$ cat config.mk
export PLATFORM = asap7
export DESIGN_NAME = mc6809_dma_arbiter
export DESIGN_NICKNAME = d
export VERILOG_FILES = /design/src/rtl/mc6809_dma_arbiter.sv
export SDC_FILE = /design/constraint.sdc
export NUM_CORES = 1
export LEC_CHECK = 0
export BUFFER_PORTS_ARGS = -buffer_cell BUFx2_ASAP7_75t_R
export CORE_ASPECT_RATIO = 1.25
export CORE_MARGIN = 3
export CORE_UTILIZATION = 40
export CORNER = TC
export DETAILED_ROUTE_END_ITERATION = 12
export PLACE_DENSITY = 0.66
export RECOVER_POWER = 25
export SLEW_MARGIN = 5
export SYNTH_ARGS = -nofsm -noshare
export SYNTH_HDL_FRONTEND = slang
export SYNTH_SLANG_ARGS = --single-unit
$ cat constraint.sdc
# times in ps, capacitances in fF
create_clock -name CLK -period 760 [get_ports CLK]
set_input_delay 38 -clock CLK [delete_from_list [all_inputs] [get_ports CLK]]
set_output_delay 38 -clock CLK [all_outputs]
set_load 1 [all_outputs]
$ cat src/rtl/mc6809_dma_arbiter.sv
// Shares the 6809 bus with NREQ DMA masters: requests it via nDMABREQ, then grants round-robin bursts.
// All outputs are registered. Bursts are capped, and the CPU is guaranteed a recovery window after each release.
module mc6809_dma_arbiter #(
  parameter int NREQ        = 2,
  parameter int MAX_BURST   = 14,
  parameter int RECOVER     = 2,
  parameter int REQ_TIMEOUT = 32
) (
  input  logic            CLK,
  input  logic            RESET,
  input  logic [NREQ-1:0] req,
  input  logic            BA,
  input  logic            BS,
  output logic            nDMABREQ,
  output logic [NREQ-1:0] gnt,
  output logic            dma_own,
  output logic [7:0]      burst_cnt,
  output logic            timeout
);

  localparam int PW = (NREQ > 1) ? $clog2(NREQ) : 1;

  typedef enum logic [1:0] {S_IDLE, S_REQ, S_GRANT, S_RELEASE} state_t;

  state_t            state, state_n;
  logic [PW-1:0]     rr_ptr, rr_ptr_n, winner, winner_n, pick, off;
  logic [PW:0]       pick_sum;
  logic [2*NREQ-1:0] req_rot;
  logic [7:0]        wait_cnt, wait_cnt_n, burst_cnt_n;
  logic [3:0]        rec_cnt, rec_cnt_n;
  logic              ba_seen, ba_seen_n, ndma_n, own_n, timeout_n;
  logic [NREQ-1:0]   gnt_n;
  logic              bus_grant, any_req;

  assign bus_grant = BA & BS;
  assign any_req   = |req;

  // Rotate req so bit 0 is the master at rr_ptr; the lowest set bit is the winner's offset.
  always_comb begin
    req_rot = {req, req} >> rr_ptr;
    off     = '0;
    for (int k = NREQ - 1; k >= 0; k--) begin
      if (req_rot[k]) off = PW'(k);
    end
    pick_sum = {1'b0, rr_ptr} + {1'b0, off};
    pick     = (int'(pick_sum) >= NREQ) ? PW'(int'(pick_sum) - NREQ) : pick_sum[PW-1:0];
  end

  always_comb begin
    state_n     = state;
    rr_ptr_n    = rr_ptr;
    winner_n    = winner;
    wait_cnt_n  = wait_cnt;
    rec_cnt_n   = rec_cnt;
    ba_seen_n   = ba_seen;
    ndma_n      = nDMABREQ;
    gnt_n       = gnt;
    own_n       = dma_own;
    burst_cnt_n = burst_cnt;
    timeout_n   = 1'b0;
    case (state)
      S_IDLE: begin
        if (any_req) begin
          state_n    = S_REQ;
          ndma_n     = 1'b0;
          wait_cnt_n = '0;
        end
      end
      S_REQ: begin
        wait_cnt_n = wait_cnt + 8'd1;
        // A grant on the same edge as the timeout takes priority.
        if (bus_grant && any_req) begin
          state_n     = S_GRANT;
          winner_n    = pick;
          gnt_n       = '0;
          gnt_n[pick] = 1'b1;
          own_n       = 1'b1;
          burst_cnt_n = '0;
        end else if (!any_req) begin
          state_n   = S_RELEASE;
          ndma_n    = 1'b1;
          ba_seen_n = 1'b0;
          rec_cnt_n = '0;
        end else if (wait_cnt == 8'(REQ_TIMEOUT - 1)) begin
          state_n   = S_RELEASE;
          ndma_n    = 1'b1;
          timeout_n = 1'b1;
          ba_seen_n = 1'b0;
          rec_cnt_n = '0;
        end
      end
      S_GRANT: begin
        if (!req[winner] || burst_cnt == 8'(MAX_BURST - 1) || !bus_grant) begin
          state_n     = S_RELEASE;
          gnt_n       = '0;
          own_n       = 1'b0;
          ndma_n      = 1'b1;
          burst_cnt_n = '0;
          rr_ptr_n    = (int'(winner) == NREQ - 1) ? '0 : winner + PW'(1);
          ba_seen_n   = 1'b0;
          rec_cnt_n   = '0;
        end else begin
          burst_cnt_n = burst_cnt + 8'd1;
        end
      end
      S_RELEASE: begin
        // Hold off until the CPU has dropped BA, then give it RECOVER more cycles.
        if (!ba_seen) begin
          if (!BA) begin
            if (RECOVER == 0) state_n = S_IDLE;
            else ba_seen_n = 1'b1;
            rec_cnt_n = '0;
          end
        end else if (rec_cnt == 4'(RECOVER - 1)) begin
          state_n   = S_IDLE;
          ba_seen_n = 1'b0;
        end else begin
          rec_cnt_n = rec_cnt + 4'd1;
        end
      end
      default: state_n = S_IDLE;
    endcase
  end

  always_ff @(posedge CLK) begin
    if (RESET) begin
      state     <= S_IDLE;
      rr_ptr    <= '0;
      winner    <= '0;
      wait_cnt  <= '0;
      rec_cnt   <= '0;
      ba_seen   <= 1'b0;
      nDMABREQ  <= 1'b1;
      gnt       <= '0;
      dma_own   <= 1'b0;
      burst_cnt <= '0;
      timeout   <= 1'b0;
    end else begin
      state     <= state_n;
      rr_ptr    <= rr_ptr_n;
      winner    <= winner_n;
      wait_cnt  <= wait_cnt_n;
      rec_cnt   <= rec_cnt_n;
      ba_seen   <= ba_seen_n;
      nDMABREQ  <= ndma_n;
      gnt       <= gnt_n;
      dma_own   <= own_n;
      burst_cnt <= burst_cnt_n;
      timeout   <= timeout_n;
    end
  end

endmodule

# Word level (Yosys, flattened, before mapping)
# Index checks and enable logic that the tools add are counted.
# W data, S select, Z words.
# word_totals
ff_bits	30
input_bits	6
out_inout_bits	13
wordCells	112
# op_classes
add_sub_neg	6
order_cmp	4
eq_ne	16
n_shift	1
muxes	49
bitwise	3
reduce_logical	22
# op_table
op	count
$pmux W8 S2	2
$mux W4	7
$mux W8	3
$mux W1	21
$mux W2	9
$add A8 B1 Y8 const B	2
$ne A2 B2 Y1 const B	6
$pmux W4 S3	1
$reduce_and A5 Y1	2
$ne A3 B3 Y1 const B	3
$eq A8 B4 Y1 const B	1
$eq A8 B5 Y1 const B	1
$pmux W2 S4	1
$reduce_and A2 Y1	4
$pmux W1 S3	2
$reduce_and A6 Y1	1
$reduce_bool A3 Y1	2
$add A4 B1 Y4 const B	1
$eq A2 B2 Y1 const B	2
$eq A4 B1 Y1 const B	1
$lt A1 B2 Y1 const B	2
$ne A4 B4 Y1 const B	1
$pmux W2 S2	1
$reduce_and A4 Y1	1
19 further kinds	24

# Depth between registers and ports, before layout
# Gate-level depths: netlist (run 1).
# depth
ltp_word	12
mapped_depth	7
mapped_depth_nobuf	6

# Worst setup path after synthesis (run 1)
# No wires, ideal clock.
# synth_path
path_type	register to register
startpoint	reg wait_cnt[0]
endpoint	reg rec_cnt[0]
setup_time_ps	6.1
arrival_ps	272.5
t_required_ps	753.9
path_slack_ps	481.4
path_stages_with_launch	7
path_buffers	0
period_less_slack_ps	278.6
cell_sequence	DFFHQNx1 > OR4x1 > OR5x1 > OAI21x1 > AND4x2 > OA21x2 > NOR2x2
# synth_via
elab_chain_len	3
# synth_lines
item	line	source
start, declared	29	logic [7:0] wait_cnt, wait_cnt_n, burst_cnt_n;
start signal, assigned	142	wait_cnt <= wait_cnt_n;
$eq A8 B5 Y1	84	end else if (wait_cnt == 8'(REQ_TIMEOUT - 1)) begin
$ne A3 B3 Y1 (no line)	--	
$reduce_and A6 Y1 (no line)	--	
end signal, assigned	143	rec_cnt <= rec_cnt_n;
end, declared	30	logic [3:0] rec_cnt, rec_cnt_n;
# Every way passes these cells.
# A chain may end at the register's enable or synchronous reset.

# Final worst setup path (run 1)
# Ends and elaborated chain as after synthesis.

==> results.yml, run 1 <==
run_status:
  result_of_the_run: "completed"
floorplan:
  dieHeight_um: 14.75
  io_pins: 19
  core_um2: 58.31
  num_rows: 31
  initial_utilization: 0.4201
  die_width_um: 13.00
  design.die.area_um2: 191.7
cts:
  cts-root-to-sink-buffers: 2
  cts_tree: "done"
  clk_latency_ps: 51
  cts-resized-gates: 0
  cts_bufs_inserted: 5
  postCtsHoldBufs: 0
  cts.sink_count: 30
  clockRootBuffer: "BUFx2_ASAP7_75t_R"
  cts_post_setup_buffers_inserted: 0
  cts.htree.levels: 2
  clk_transition_reported_paths_ps: 29
critical_path:
  arrival_time_of_data_at_the_critical_path_endpoint_ps: 347
  worst-endpoint-required_ps: 805
  cp-endpoint: "rec_cnt[0]$_SDFFE_PP0P_"
  worst-setup-path-type: "reg -> reg"
  timing.critical_path.buf_inv: 0
  critPathLaunch: "wait_cnt[0]$_SDFFE_PP0P_"
  type_of_origin_of_the_critical_path: "flip-flop"
  timing.reg2reg.worst_path_depth: 6
  r2r_setup_slack_ps: 458
  crit_path_cell_trace: "OR4x1, OR5x1, OAI21x1, AND4x2, OA21x2, NOR2x2"
  path_depth: 6
  critical_path.max_stage_delay_ps: 72
  crit_fanout: 6
  origin_of_the_critical_flop_to_flop_path: "wait_cnt[0]$_SDFFE_PP0P_"
  cpLargestDelayFamily: "simple AND/OR/NAND/NOR gates"
  crit_path_end_kind: "flip-flop"
  crit-reg2reg-capture: "rec_cnt[0]$_SDFFE_PP0P_"
  slowest_cp_cell: "DFFHQNx1_ASAP7_75t_R"
synthesis:
  synth_top_cells_by_count: "DFFHQNx1_ASAP7_75t_R (30), INVx1_ASAP7_75t_R (27), NAND2x1_ASAP7_75t_R (20)"
  mappedNetlistNets: 204
  syn_area_per_cell_um2: 0.1237
  ys_top_cells_by_area: "DFFHQNx1_ASAP7_75t_R (36%), NAND2x1_ASAP7_75t_R (7.1%), AO21x1_ASAP7_75t_R (5.7%), OR3x1_ASAP7_75t_R (5.4%), AOI21x1_ASAP7_75t_R (5.2%)"
  post_synth_inst_count: 198
  synth_largest_type_area_fraction: 0.3571
  synth_async_sr_flop_share: 0
  synth.yosys.seq_area_share: 0.3571
  synth_area_um2: 24.49
  synth.distinct_cells: 36
  yosys_warnings: 1
  synth_most_common_cell: "DFFHQNx1_ASAP7_75t_R"
  dominant_synthesized_flop_cell: "DFFHQNx1_ASAP7_75t_R"
  yosys_register_bits: 30
  synth_top_area_cell: "DFFHQNx1_ASAP7_75t_R"
detailed_routing:
  number_of_nets_with_antenna_violations_after_detailed_routing: 0
  detail_route.vias_per_cell: 6.007
  via_count: 1694
  detail_route.iter0.violations: 42
  detail_route.wirelength_um: 436
  drt_pass1_iterations: 3
  avgRoutedWirePerCell_um: 1.546
  route.detailed.drc: 0
pwr:
  power.ir.vdd_worst_v: 0.0007116
  totalPowerFinal_uw: 115.8
  p_per_area_nw_per_um2: 4147
  leak_uw: 0.02446
timing:
  period_needed_ps: 302.0
  rsz0062_at_grt: "false"
  fmax_mhz: 3311
  setup_viol: 0
  final.period_utilization: 0.3974
  fin_tns_setup_ps: 0
  max-slew-margin-rel: 0.6223
  timing_max_transition_violations_final: 0
  final.setup_skew_ps: 4.220
  hold_viol: 0
  hold_ws_ps: 33.08
  worst_slew_pin_slew_ps: 120.9
global_routing:
  grt_start_max_net_pins: 21
  grt_pass1_wl_um: 702
  grt_resource_usage_total: 0.02810
  gr-total-overflow: 0
  first_global_vias: 1596
placement:
  numPortBuffers: 18
  place.gp.congestion: 0.5259
  dp.final_hpwl_um: 345.7
flow_run:
  max_cap_viol_count: 0
cells_and_area:
  drive_above_1_share: 0.3091
  antenna_cells_inserted: 0
  area_delta_synth_final_pct: 13.99
  final_net_count: 225
worst_hold_path:
  worst_hold_path_type: "in -> reg"
placed cells by master (no fill, tap or decap), types with 2 or more instances in the layout:
cell type and n:
OA211x2_ASAP7_75t_R 3, XNOR2x2_ASAP7_75t_R 2, OR2x2_ASAP7_75t_R 4, AND3x1_ASAP7_75t_R 6
DFFHQNx1_ASAP7_75t_R 30, OR4x1_ASAP7_75t_R 6, AOI21x1_ASAP7_75t_R 11, INVx1_ASAP7_75t_R 28
OR3x1_ASAP7_75t_R 15, BUFx2_ASAP7_75t_R 24, AO21x1_ASAP7_75t_R 16, OAI21x1_ASAP7_75t_R 4
NOR2x1_ASAP7_75t_R 6, AND2x2_ASAP7_75t_R 11, NAND2x1_ASAP7_75t_R 20, OA21x2_ASAP7_75t_R 11
OR5x1_ASAP7_75t_R 3
worst min-delay path: cells and delay by family:
| kind | cells | cell delay [ps] |
|---|---|---|
| and+or+nand+nor | 2 | 40 |
| buffers and inverters | 2 | 22 |
through the flow:
stage | cell area (µm²) | instances | setup WS (ps) | utilization
2_1_floorplan | 24.49 | 198 | 481.4 | -
3_3_place_gp | 27.18 | 274 | 464.0 | 0.4661
3_5_place_dp | 27.18 | 274 | 460.3 | 0.4661
4_1_cts | 27.94 | 282 | 458.1 | 0.4791
5_1_grt | 27.92 | 282 | 447.3 | 0.4789
6_report | 27.92 | 282 | 458.0 | 0.4789
flip-flops by register name, summed over array words and instances (netlist names), 2 cells and up:
| name | flops |
|---|---|
| state | 2 |
| wait_cnt | 8 |
| burst_cnt | 8 |
| rec_cnt | 4 |
| gnt | 2 |
how the worst min path moves through the flow:
stage | startpoint | end | slack (ps) | cells past startpoint
after floorplan | RESET | rec_cnt[0]$_SDFFE_PP0P_ | 54 | 2
after global placement | wait_cnt[6]$_SDFFE_PP0P_ | wait_cnt[6]$_SDFFE_PP0P_ | 62 | 1
after detailed placement | wait_cnt[6]$_SDFFE_PP0P_ | wait_cnt[6]$_SDFFE_PP0P_ | 61 | 1
after CTS | BS | timeout$_SDFF_PP0_ | 32 | 4
after global routing | BS | timeout$_SDFF_PP0_ | 31 | 4
final | BS | timeout$_SDFF_PP0_ | 33 | 4
cells by family after synthesis:
logic type	after synthesis	synth area share
and+or+nand+nor	81	0.3274
DFF	30	0.3571
AOI/OAI and AO/OA	50	0.2190
buffers and inverters	33	0.07083
adders and majority gates	1	0.005357
xor gates and xnor gates	3	0.02024
metal layers:
layer  global-route usage  wire length [µm]
M2                0.05377               168
M3                0.06005               222
M4                0.01387                34
M5               0.007854                11
M6                      0                 0
M7                      0                 0
power by group:
group / total [µW] / switching (µW) / internal (µW) / leakage [µW]
Clock: 32.1 / 16.3 / 15.8 / 0.000853
Sequential: 54.0 / 3.34 / 50.6 / 0.00660
Combinational: 29.8 / 16.0 / 13.7 / 0.0170
Total: 116 / 35.6 / 80.1 / 0.0245
layout make-up:
cell class / count / area, µm²
multi-input combinational: 135 / 14.01
fill: 331 / 30.38
clock buffer: 8 / 0.7582
inverter: 29 / 1.283
timing repair buffer: 18 / 1.312
sequential: 30 / 8.748
tap: 62 / 1.808
Note: power is estimated with default switching activity, not from simulation.
==> inputs of run 2 (changes only) <==
--- a/config.mk
+++ b/config.mk
@@ -5,13 +5,14 @@
 export SDC_FILE = /design/constraint.sdc
 export NUM_CORES = 1
 export LEC_CHECK = 0
+export ABC_AREA = 1
 export BUFFER_PORTS_ARGS = -buffer_cell BUFx2_ASAP7_75t_R
 export CORE_ASPECT_RATIO = 1.25
 export CORE_MARGIN = 3
 export CORE_UTILIZATION = 40
 export CORNER = TC
 export DETAILED_ROUTE_END_ITERATION = 12
-export PLACE_DENSITY = 0.66
+export PLACE_DENSITY = 0.65
 export RECOVER_POWER = 25
 export SLEW_MARGIN = 5
 export SYNTH_ARGS = -nofsm -noshare
==> constraint.sdc (replaced) <==
# times in ps, capacitances in fF
create_clock -name CLK -period 310 [get_ports CLK]
set_input_delay 15.5 -clock CLK [delete_from_list [all_inputs] [get_ports CLK]]
set_output_delay 15.5 -clock CLK [all_outputs]
set_load 1 [all_outputs]
==> run 2 against run 1 <==
Net effect: non-clock buffer count rose by 6; sequential cell count did not move; synthesized cell count rose by 16%; combinational power rose by 120%; routed wire length rose by 8.5%; setup slack got worse by 430 ps; die area rose by 4.7%; critical path type unchanged; largest power group unchanged.
==> results.yml, run 2 <==
global_routing:
  grt_resource_usage_total: 0.02983
  grt_pass1_wl_um: 782
  first_global_vias: 1777
  grt_start_max_net_pins: 15
  gr-total-overflow: 0
cts:
  clk_transition_reported_paths_ps: 32
  cts.htree.levels: 2
  cts.sink_count: 30
  cts_tree: "done"
  clockRootBuffer: "BUFx2_ASAP7_75t_R"
  cts_bufs_inserted: 5
  cts-resized-gates: 0
  cts-root-to-sink-buffers: 2
  clk_latency_ps: 52
critical_path:
  worst-setup-path-type: "reg -> reg"
  crit_fanout: 7
  timing.reg2reg.worst_path_depth: 6
  crit-reg2reg-capture: "burst_cnt[3]$_SDFFE_PP0P_"
  worst-endpoint-required_ps: 348
  r2r_setup_slack_ps: 25
  crit_path_end_kind: "flip-flop"
  origin_of_the_critical_flop_to_flop_path: "state[0]$_SDFFE_PP0P_"
  type_of_origin_of_the_critical_path: "flip-flop"
  arrival_time_of_data_at_the_critical_path_endpoint_ps: 323
synthesis:
  yosys_register_bits: 30
  synth_async_sr_flop_share: 0
  syn_area_per_cell_um2: 0.1159
  synth_compound_area_frac: 0.2484
  synth.distinct_cells: 26
  synth_most_common_cell: "INVx1_ASAP7_75t_R"
  post_synthesis_adder_cell_area_fraction: 0.004945
  post_synth_inst_count: 229
  yosys_warnings: 1
  synth_top_cells_by_count: "INVx1_ASAP7_75t_R (41), NAND2x1_ASAP7_75t_R (33), DFFHQNx1_ASAP7_75t_R (30)"
  ys_top_cells_by_area: "DFFHQNx1_ASAP7_75t_R (33%), NAND2x1_ASAP7_75t_R (11%), NOR2x1_ASAP7_75t_R (7.3%), INVx1_ASAP7_75t_R (6.8%), AOI21x1_ASAP7_75t_R (6.2%)"
  synth-simple-area-share: 0.3066
  synth_area_um2: 26.54
  synth.yosys.seq_area_share: 0.3297
  synthXorXnorAreaFrac: 0.01209
  mappedNetlistNets: 235
  combinational_family_with_the_most_area_after_synthesis: "simple AND/OR/NAND/NOR gates"
  synth_largest_type_area_fraction: 0.3297
  dominant_synthesized_flop_cell: "DFFHQNx1_ASAP7_75t_R"
  synth_top_area_cell: "DFFHQNx1_ASAP7_75t_R"
floorplan:
  initial_utilization: 0.4244
  design.die.area_um2: 200.7
  dieHeight_um: 15.11
  core_um2: 62.52
  num_rows: 32
  io_pins: 19
  die_width_um: 13.28
detailed_routing:
  detail_route.iter0.violations: 53
  detail_route.vias_per_cell: 5.663
  detail_route.wirelength_um: 473
  number_of_nets_with_antenna_violations_after_detailed_routing: 0
  drt_pass1_iterations: 2
  avgRoutedWirePerCell_um: 1.478
  route.detailed.drc: 0
  via_count: 1812
cells_and_area:
  filler_cell_count: 372
  final_net_count: 261
  antenna_cells_inserted: 0
  most_common_cell_after_layout_fill_and_taps_aside: "INVx1_ASAP7_75t_R"
  area_delta_synth_final_pct: 14.12
  drive_above_1_share: 0.2656
  reg.largest.list: "burst_cnt: 8 flops, wait_cnt: 8 flops, rec_cnt: 4 flops"
  layout.cells.most_common_list: "INVx1_ASAP7_75t_R (41), NAND2x1_ASAP7_75t_R (33), DFFHQNx1_ASAP7_75t_R (30)"
placement:
  dp.final_hpwl_um: 386.4
  place.gp.congestion: 0.5281
  dp_worst_setup_slack_ps: 25.56
  numPortBuffers: 18
timing:
  rsz0062_at_grt: "false"
  fmax_mhz: 3507
  final.period_utilization: 0.9197
  period_needed_ps: 285.1
  fin_tns_setup_ps: 0
  hold_viol: 0
  final.setup.worst_slack_ps: 24.89
  worst_slew_pin_slew_ps: 77.76
  timing_max_transition_violations_final: 0
  max-slew-margin-rel: 0.7570
  setup_viol: 0
  final.setup_skew_ps: 5.318
run_status:
  result_of_the_run: "completed"
pwr:
  power.ir.vdd_worst_v: 0.001512
  leak_uw: 0.02636
  p_per_area_nw_per_um2: 8621
flow_run:
  max_cap_viol_count: 0
worst_hold_path:
  min_delay_worst_endpoint: "timeout$_SDFF_PP0_"
  worst_hold_path_type: "in -> reg"
  timing.hold.worst.start: "BA"
  min_delay_path_depth: 3
## run 2: changes by cell type after synthesis, sizes merged, moves of 6 or more
| cell | change |
|---|---|
| NOR2 | +18 |
| NAND2 | +13 |
| OR4 | -6 |
| OA21 | -6 |
| OR3 | -6 |
| INV | +15 |
| OAI21 | +9 |
| AND3 | -7 |
## run 2: worst max path at each step
stage	startpoint	to	slack, ps	cells past startpoint
floorplan	state[1]$_SDFFE_PP0P_	burst_cnt[7]$_SDFFE_PP0P_	35	10
global placement	state[0]$_SDFFE_PP0P_	burst_cnt[3]$_SDFFE_PP0P_	29	6
detailed placement	state[0]$_SDFFE_PP0P_	burst_cnt[3]$_SDFFE_PP0P_	26	6
CTS	state[0]$_SDFFE_PP0P_	burst_cnt[3]$_SDFFE_PP0P_	24	6
global route	state[0]$_SDFFE_PP0P_	burst_cnt[3]$_SDFFE_PP0P_	14	6
finish	state[0]$_SDFFE_PP0P_	burst_cnt[3]$_SDFFE_PP0P_	25	6
## run 2: final cells by class
type,instances,area [µm²],area share
inverter,44,2.056,0.06789
sequential,30,8.748,0.2889
clock buffer,6,0.4811,0.01589
multi-input combinational,150,15.18,0.5012
timing repair buffer,24,1.808,0.05970
tap,64,1.866,0.06163
clock inverter,2,0.1458,0.004815
## run 2: where the power goes
part	internal, µW	switching [µW]	total [µW]	leakage (µW)
logic	25.3	41.5	66.9	0.0191
registers	122	5.33	127	0.00660
clock network	24.9	42.3	67.2	0.000631
total	172	89.2	261	0.0264
## run 2: worst max-delay path: stages (launching register included)
cell and delay (ps):
DFFHQNx1_ASAP7_75t_R 82, NOR2x2_ASAP7_75t_R 27, INVx4_ASAP7_75t_R 16, NOR2x2_ASAP7_75t_R 16
AO21x1_ASAP7_75t_R 50, AO21x1_ASAP7_75t_R 57, AOI21x1_ASAP7_75t_R 21
## run 2: cell families after synthesis
logic type,after synthesis
adders and majority gates,1
DFF,30
xor gates and xnor gates,2
and+or+nand+nor,88
buffers and inverters,49
AOI/OAI and AO/OA,59
## run 2: timing repair
action | 4_1_cts | 5_1_grt
setup endpoints to repair | 0 | 0
endpoints found under the hold margin | 6 | 1
hold buffers | 1 | 1
setup buffers | 0 | 0
## run 2: metrics by stage
step	util	hold WS (ps)	area, µm²	instances	total power, µW
2_1_floorplan	-	25.72	26.54	229	190.9
3_3_place_gp	0.4720	51.37	29.51	310	199.2
3_5_place_dp	0.4720	52.20	29.51	310	199.5
4_1_cts	0.4832	0.1729	30.21	319	264.1
5_1_grt	0.4844	1.645	30.28	320	270.8
6_report	0.4844	4.045	30.28	320	261.1
## run 2: per-layer routing
layer	global-route usage	vias to the layer above	wire length [µm]
M7	0	-	0
M6	0	0	0
M5	0.01390	0	23
M4	0.01094	17	33
M3	0.06465	74	243
M2	0.05463	936	173
M1	-	785	-
==> inputs of run 3 (changes only) <==
--- a/config.mk
+++ b/config.mk
@@ -6,13 +6,13 @@
 export NUM_CORES = 1
 export LEC_CHECK = 0
 export ABC_AREA = 1
-export BUFFER_PORTS_ARGS = -buffer_cell BUFx2_ASAP7_75t_R
 export CORE_ASPECT_RATIO = 1.25
 export CORE_MARGIN = 3
 export CORE_UTILIZATION = 40
 export CORNER = TC
 export DETAILED_ROUTE_END_ITERATION = 12
-export PLACE_DENSITY = 0.65
+export DONT_BUFFER_PORTS = 1
+export PLACE_DENSITY = 0.63
 export RECOVER_POWER = 25
 export SLEW_MARGIN = 5
 export SYNTH_ARGS = -nofsm -noshare
==> run 3 against run 2 <==
Net effect: utilization down 1.3 points; non-clock buffer count down 13; fmax down 2.6%; sequential power about the same; clock skew down 0.056 ps; design area down 2.6%; combinational power down 2%; critical path depth up 1; critical path type unchanged.
==> results.yml, run 3 (same netlist as run 2, synthesis figures left out) <==
run_status:
  result_of_the_run: "completed"
critical_path:
  type_of_origin_of_the_critical_path: "flip-flop"
  crit_fanout: 7
  worst-endpoint-required_ps: 351
  origin_of_the_critical_flop_to_flop_path: "state[0]$_SDFFE_PP0P_"
  arrival_time_of_data_at_the_critical_path_endpoint_ps: 334
  cp-endpoint: "gnt[0]$_SDFFE_PP0P_"
  worst-setup-path-type: "reg -> reg"
  crit_path_end_kind: "flip-flop"
  critPathLaunch: "state[0]$_SDFFE_PP0P_"
  r2r_setup_slack_ps: 17
  timing.reg2reg.worst_path_depth: 7
  crit-reg2reg-capture: "gnt[0]$_SDFFE_PP0P_"
global_routing:
  grt_start_max_net_pins: 16
  grt_resource_usage_total: 0.03044
  grt_pass1_wl_um: 799
  first_global_vias: 1753
  gr-total-overflow: 0
floorplan:
  die_width_um: 13.28
  io_pins: 19
  design.die.area_um2: 200.7
  num_rows: 32
  core_um2: 62.52
  initial_utilization: 0.4244
  dieHeight_um: 15.11
cells_and_area:
  reg.largest.list: "burst_cnt: 8 flops, wait_cnt: 8 flops, rec_cnt: 4 flops"
  filler_cell_count: 372
  most_common_cell_after_layout_fill_and_taps_aside: "INVx1_ASAP7_75t_R"
  antenna_cells_inserted: 0
  area_delta_synth_final_pct: 11.10
  fin_area_um2: 29.48
  post_route_insts_no_fill: 306
  drive_above_1_share: 0.2273
  layout.cells.most_common_list: "INVx1_ASAP7_75t_R (41), NAND2x1_ASAP7_75t_R (33), DFFHQNx1_ASAP7_75t_R (30)"
  final_net_count: 248
detailed_routing:
  number_of_nets_with_antenna_violations_after_detailed_routing: 0
  via_count: 1771
  detail_route.wirelength_um: 484
  detail_route.iter0.violations: 47
  avgRoutedWirePerCell_um: 1.582
  route.detailed.drc: 0
  detail_route.vias_per_cell: 5.788
  drt_pass1_iterations: 3
worst_hold_path:
  timing.hold.worst.start: "BA"
  min_delay_path_depth: 3
  worst_hold_path_type: "in -> reg"
timing:
  worst_slew_pin_slew_ps: 105.6
  rsz0062_at_grt: "false"
  timing_max_transition_violations_final: 0
  final.period_utilization: 0.9447
  period_needed_ps: 292.8
  setup_viol: 0
  max-slew-margin-rel: 0.6700
  final.setup_skew_ps: 5.262
  hold_viol: 0
  fin_tns_setup_ps: 0
  fmax_mhz: 3415
placement:
  dp.final_hpwl_um: 387.2
  place.gp.congestion: 0.5318
  numPortBuffers: 0
  post_dp_cell_area_um2: 28.11
  post-place-cells: 291
pwr:
  power.ir.vdd_worst_v: 0.002429
  p_per_area_nw_per_um2: 9330
  leak_uw: 0.02509
cts:
  cts_post_setup_buffers_inserted: 0
  cts_tree: "done"
  cts-root-to-sink-buffers: 2
  cts.htree.levels: 2
  clockRootBuffer: "BUFx2_ASAP7_75t_R"
  cts.sink_count: 30
  cts_bufs_inserted: 5
  clk_latency_ps: 51
  clk_transition_reported_paths_ps: 30
flow_run:
  max_cap_viol_count: 0
run 3: cell count changes in the layout (fill, tap and decap cells not counted), sizes merged:
cell,delta
BUF,-12
INV,-2
run 3: worst max-delay path, stage by stage (launching register included):
cell and delay [ps]:
DFFHQNx1_ASAP7_75t_R 81, NOR2x2_ASAP7_75t_R 27, INVx4_ASAP7_75t_R 16, NOR2x2_ASAP7_75t_R 16
AO21x1_ASAP7_75t_R 50, AO21x2_ASAP7_75t_R 52, OAI22x1_ASAP7_75t_R 17, BUFx2_ASAP7_75t_R 22
run 3: what timing repair did:
item | in CTS | in global routing
hold endpoints to repair | 15 | 1
gates resized for setup | 0 | 1
hold buffers | 7 | 1
setup endpoints to repair | 0 | 1
run 3: layout make-up:
class / count / area, µm² / share of cell area
Tap cell: 64 / 1.866 / 0.06330
Clock buffer: 7 / 0.7727 / 0.02621
Timing Repair Buffer: 11 / 0.8456 / 0.02868
Sequential cell: 30 / 8.748 / 0.2967
Inverter: 44 / 2.056 / 0.06973
Multi-Input combinational cell: 150 / 15.19 / 0.5153
run 3: how the worst min path moves through the flow:
stage	to	slack (ps)
CTS	timeout$_SDFF_PP0_	1
finish	timeout$_SDFF_PP0_	7
floorplan	gnt[1]$_SDFFE_PP0P_	26
global placement	gnt[0]$_SDFFE_PP0P_	14
detailed placement	gnt[0]$_SDFFE_PP0P_	14
global route	timeout$_SDFF_PP0_	2
run 3: power breakdown:
group	switching [µW]	internal (µW)	leakage (µW)
sequential	5.29	122	0.00660
combinational	41.5	24.3	0.0175
clock	38.8	43.3	0.000955
run 3: layer usage:
layer | up-vias | share of wire | GRT usage | routed length, µm
M1 | 758 | - | - | -
M2 | 949 | 0.39 | 0.05972 | 190
M3 | 47 | 0.52 | 0.06376 | 250
M4 | 17 | 0.050 | 0.01172 | 24
M5 | 0 | 0.037 | 0.01192 | 18
M6 | 0 | 0 | 0 | 0
M7 | - | 0 | 0 | 0
run 3: per-stage QoR:
| step | utilization | total power, µW | hold WS, ps | setup WS, ps |
|---|---|---|---|---|
| after detailed placement | 0.4496 | 195.2 | 14.32 | 26.68 |
| after CTS | 0.4701 | 277.4 | 1.317 | 9.050 |
| after floorplan | - | 190.9 | 25.72 | 34.63 |
| final | 0.4715 | 275.0 | 6.551 | 17.16 |
| after global placement | 0.4496 | 194.8 | 14.21 | 29.07 |
| after global routing | 0.4715 | 284.1 | 2.266 | 5.338 |
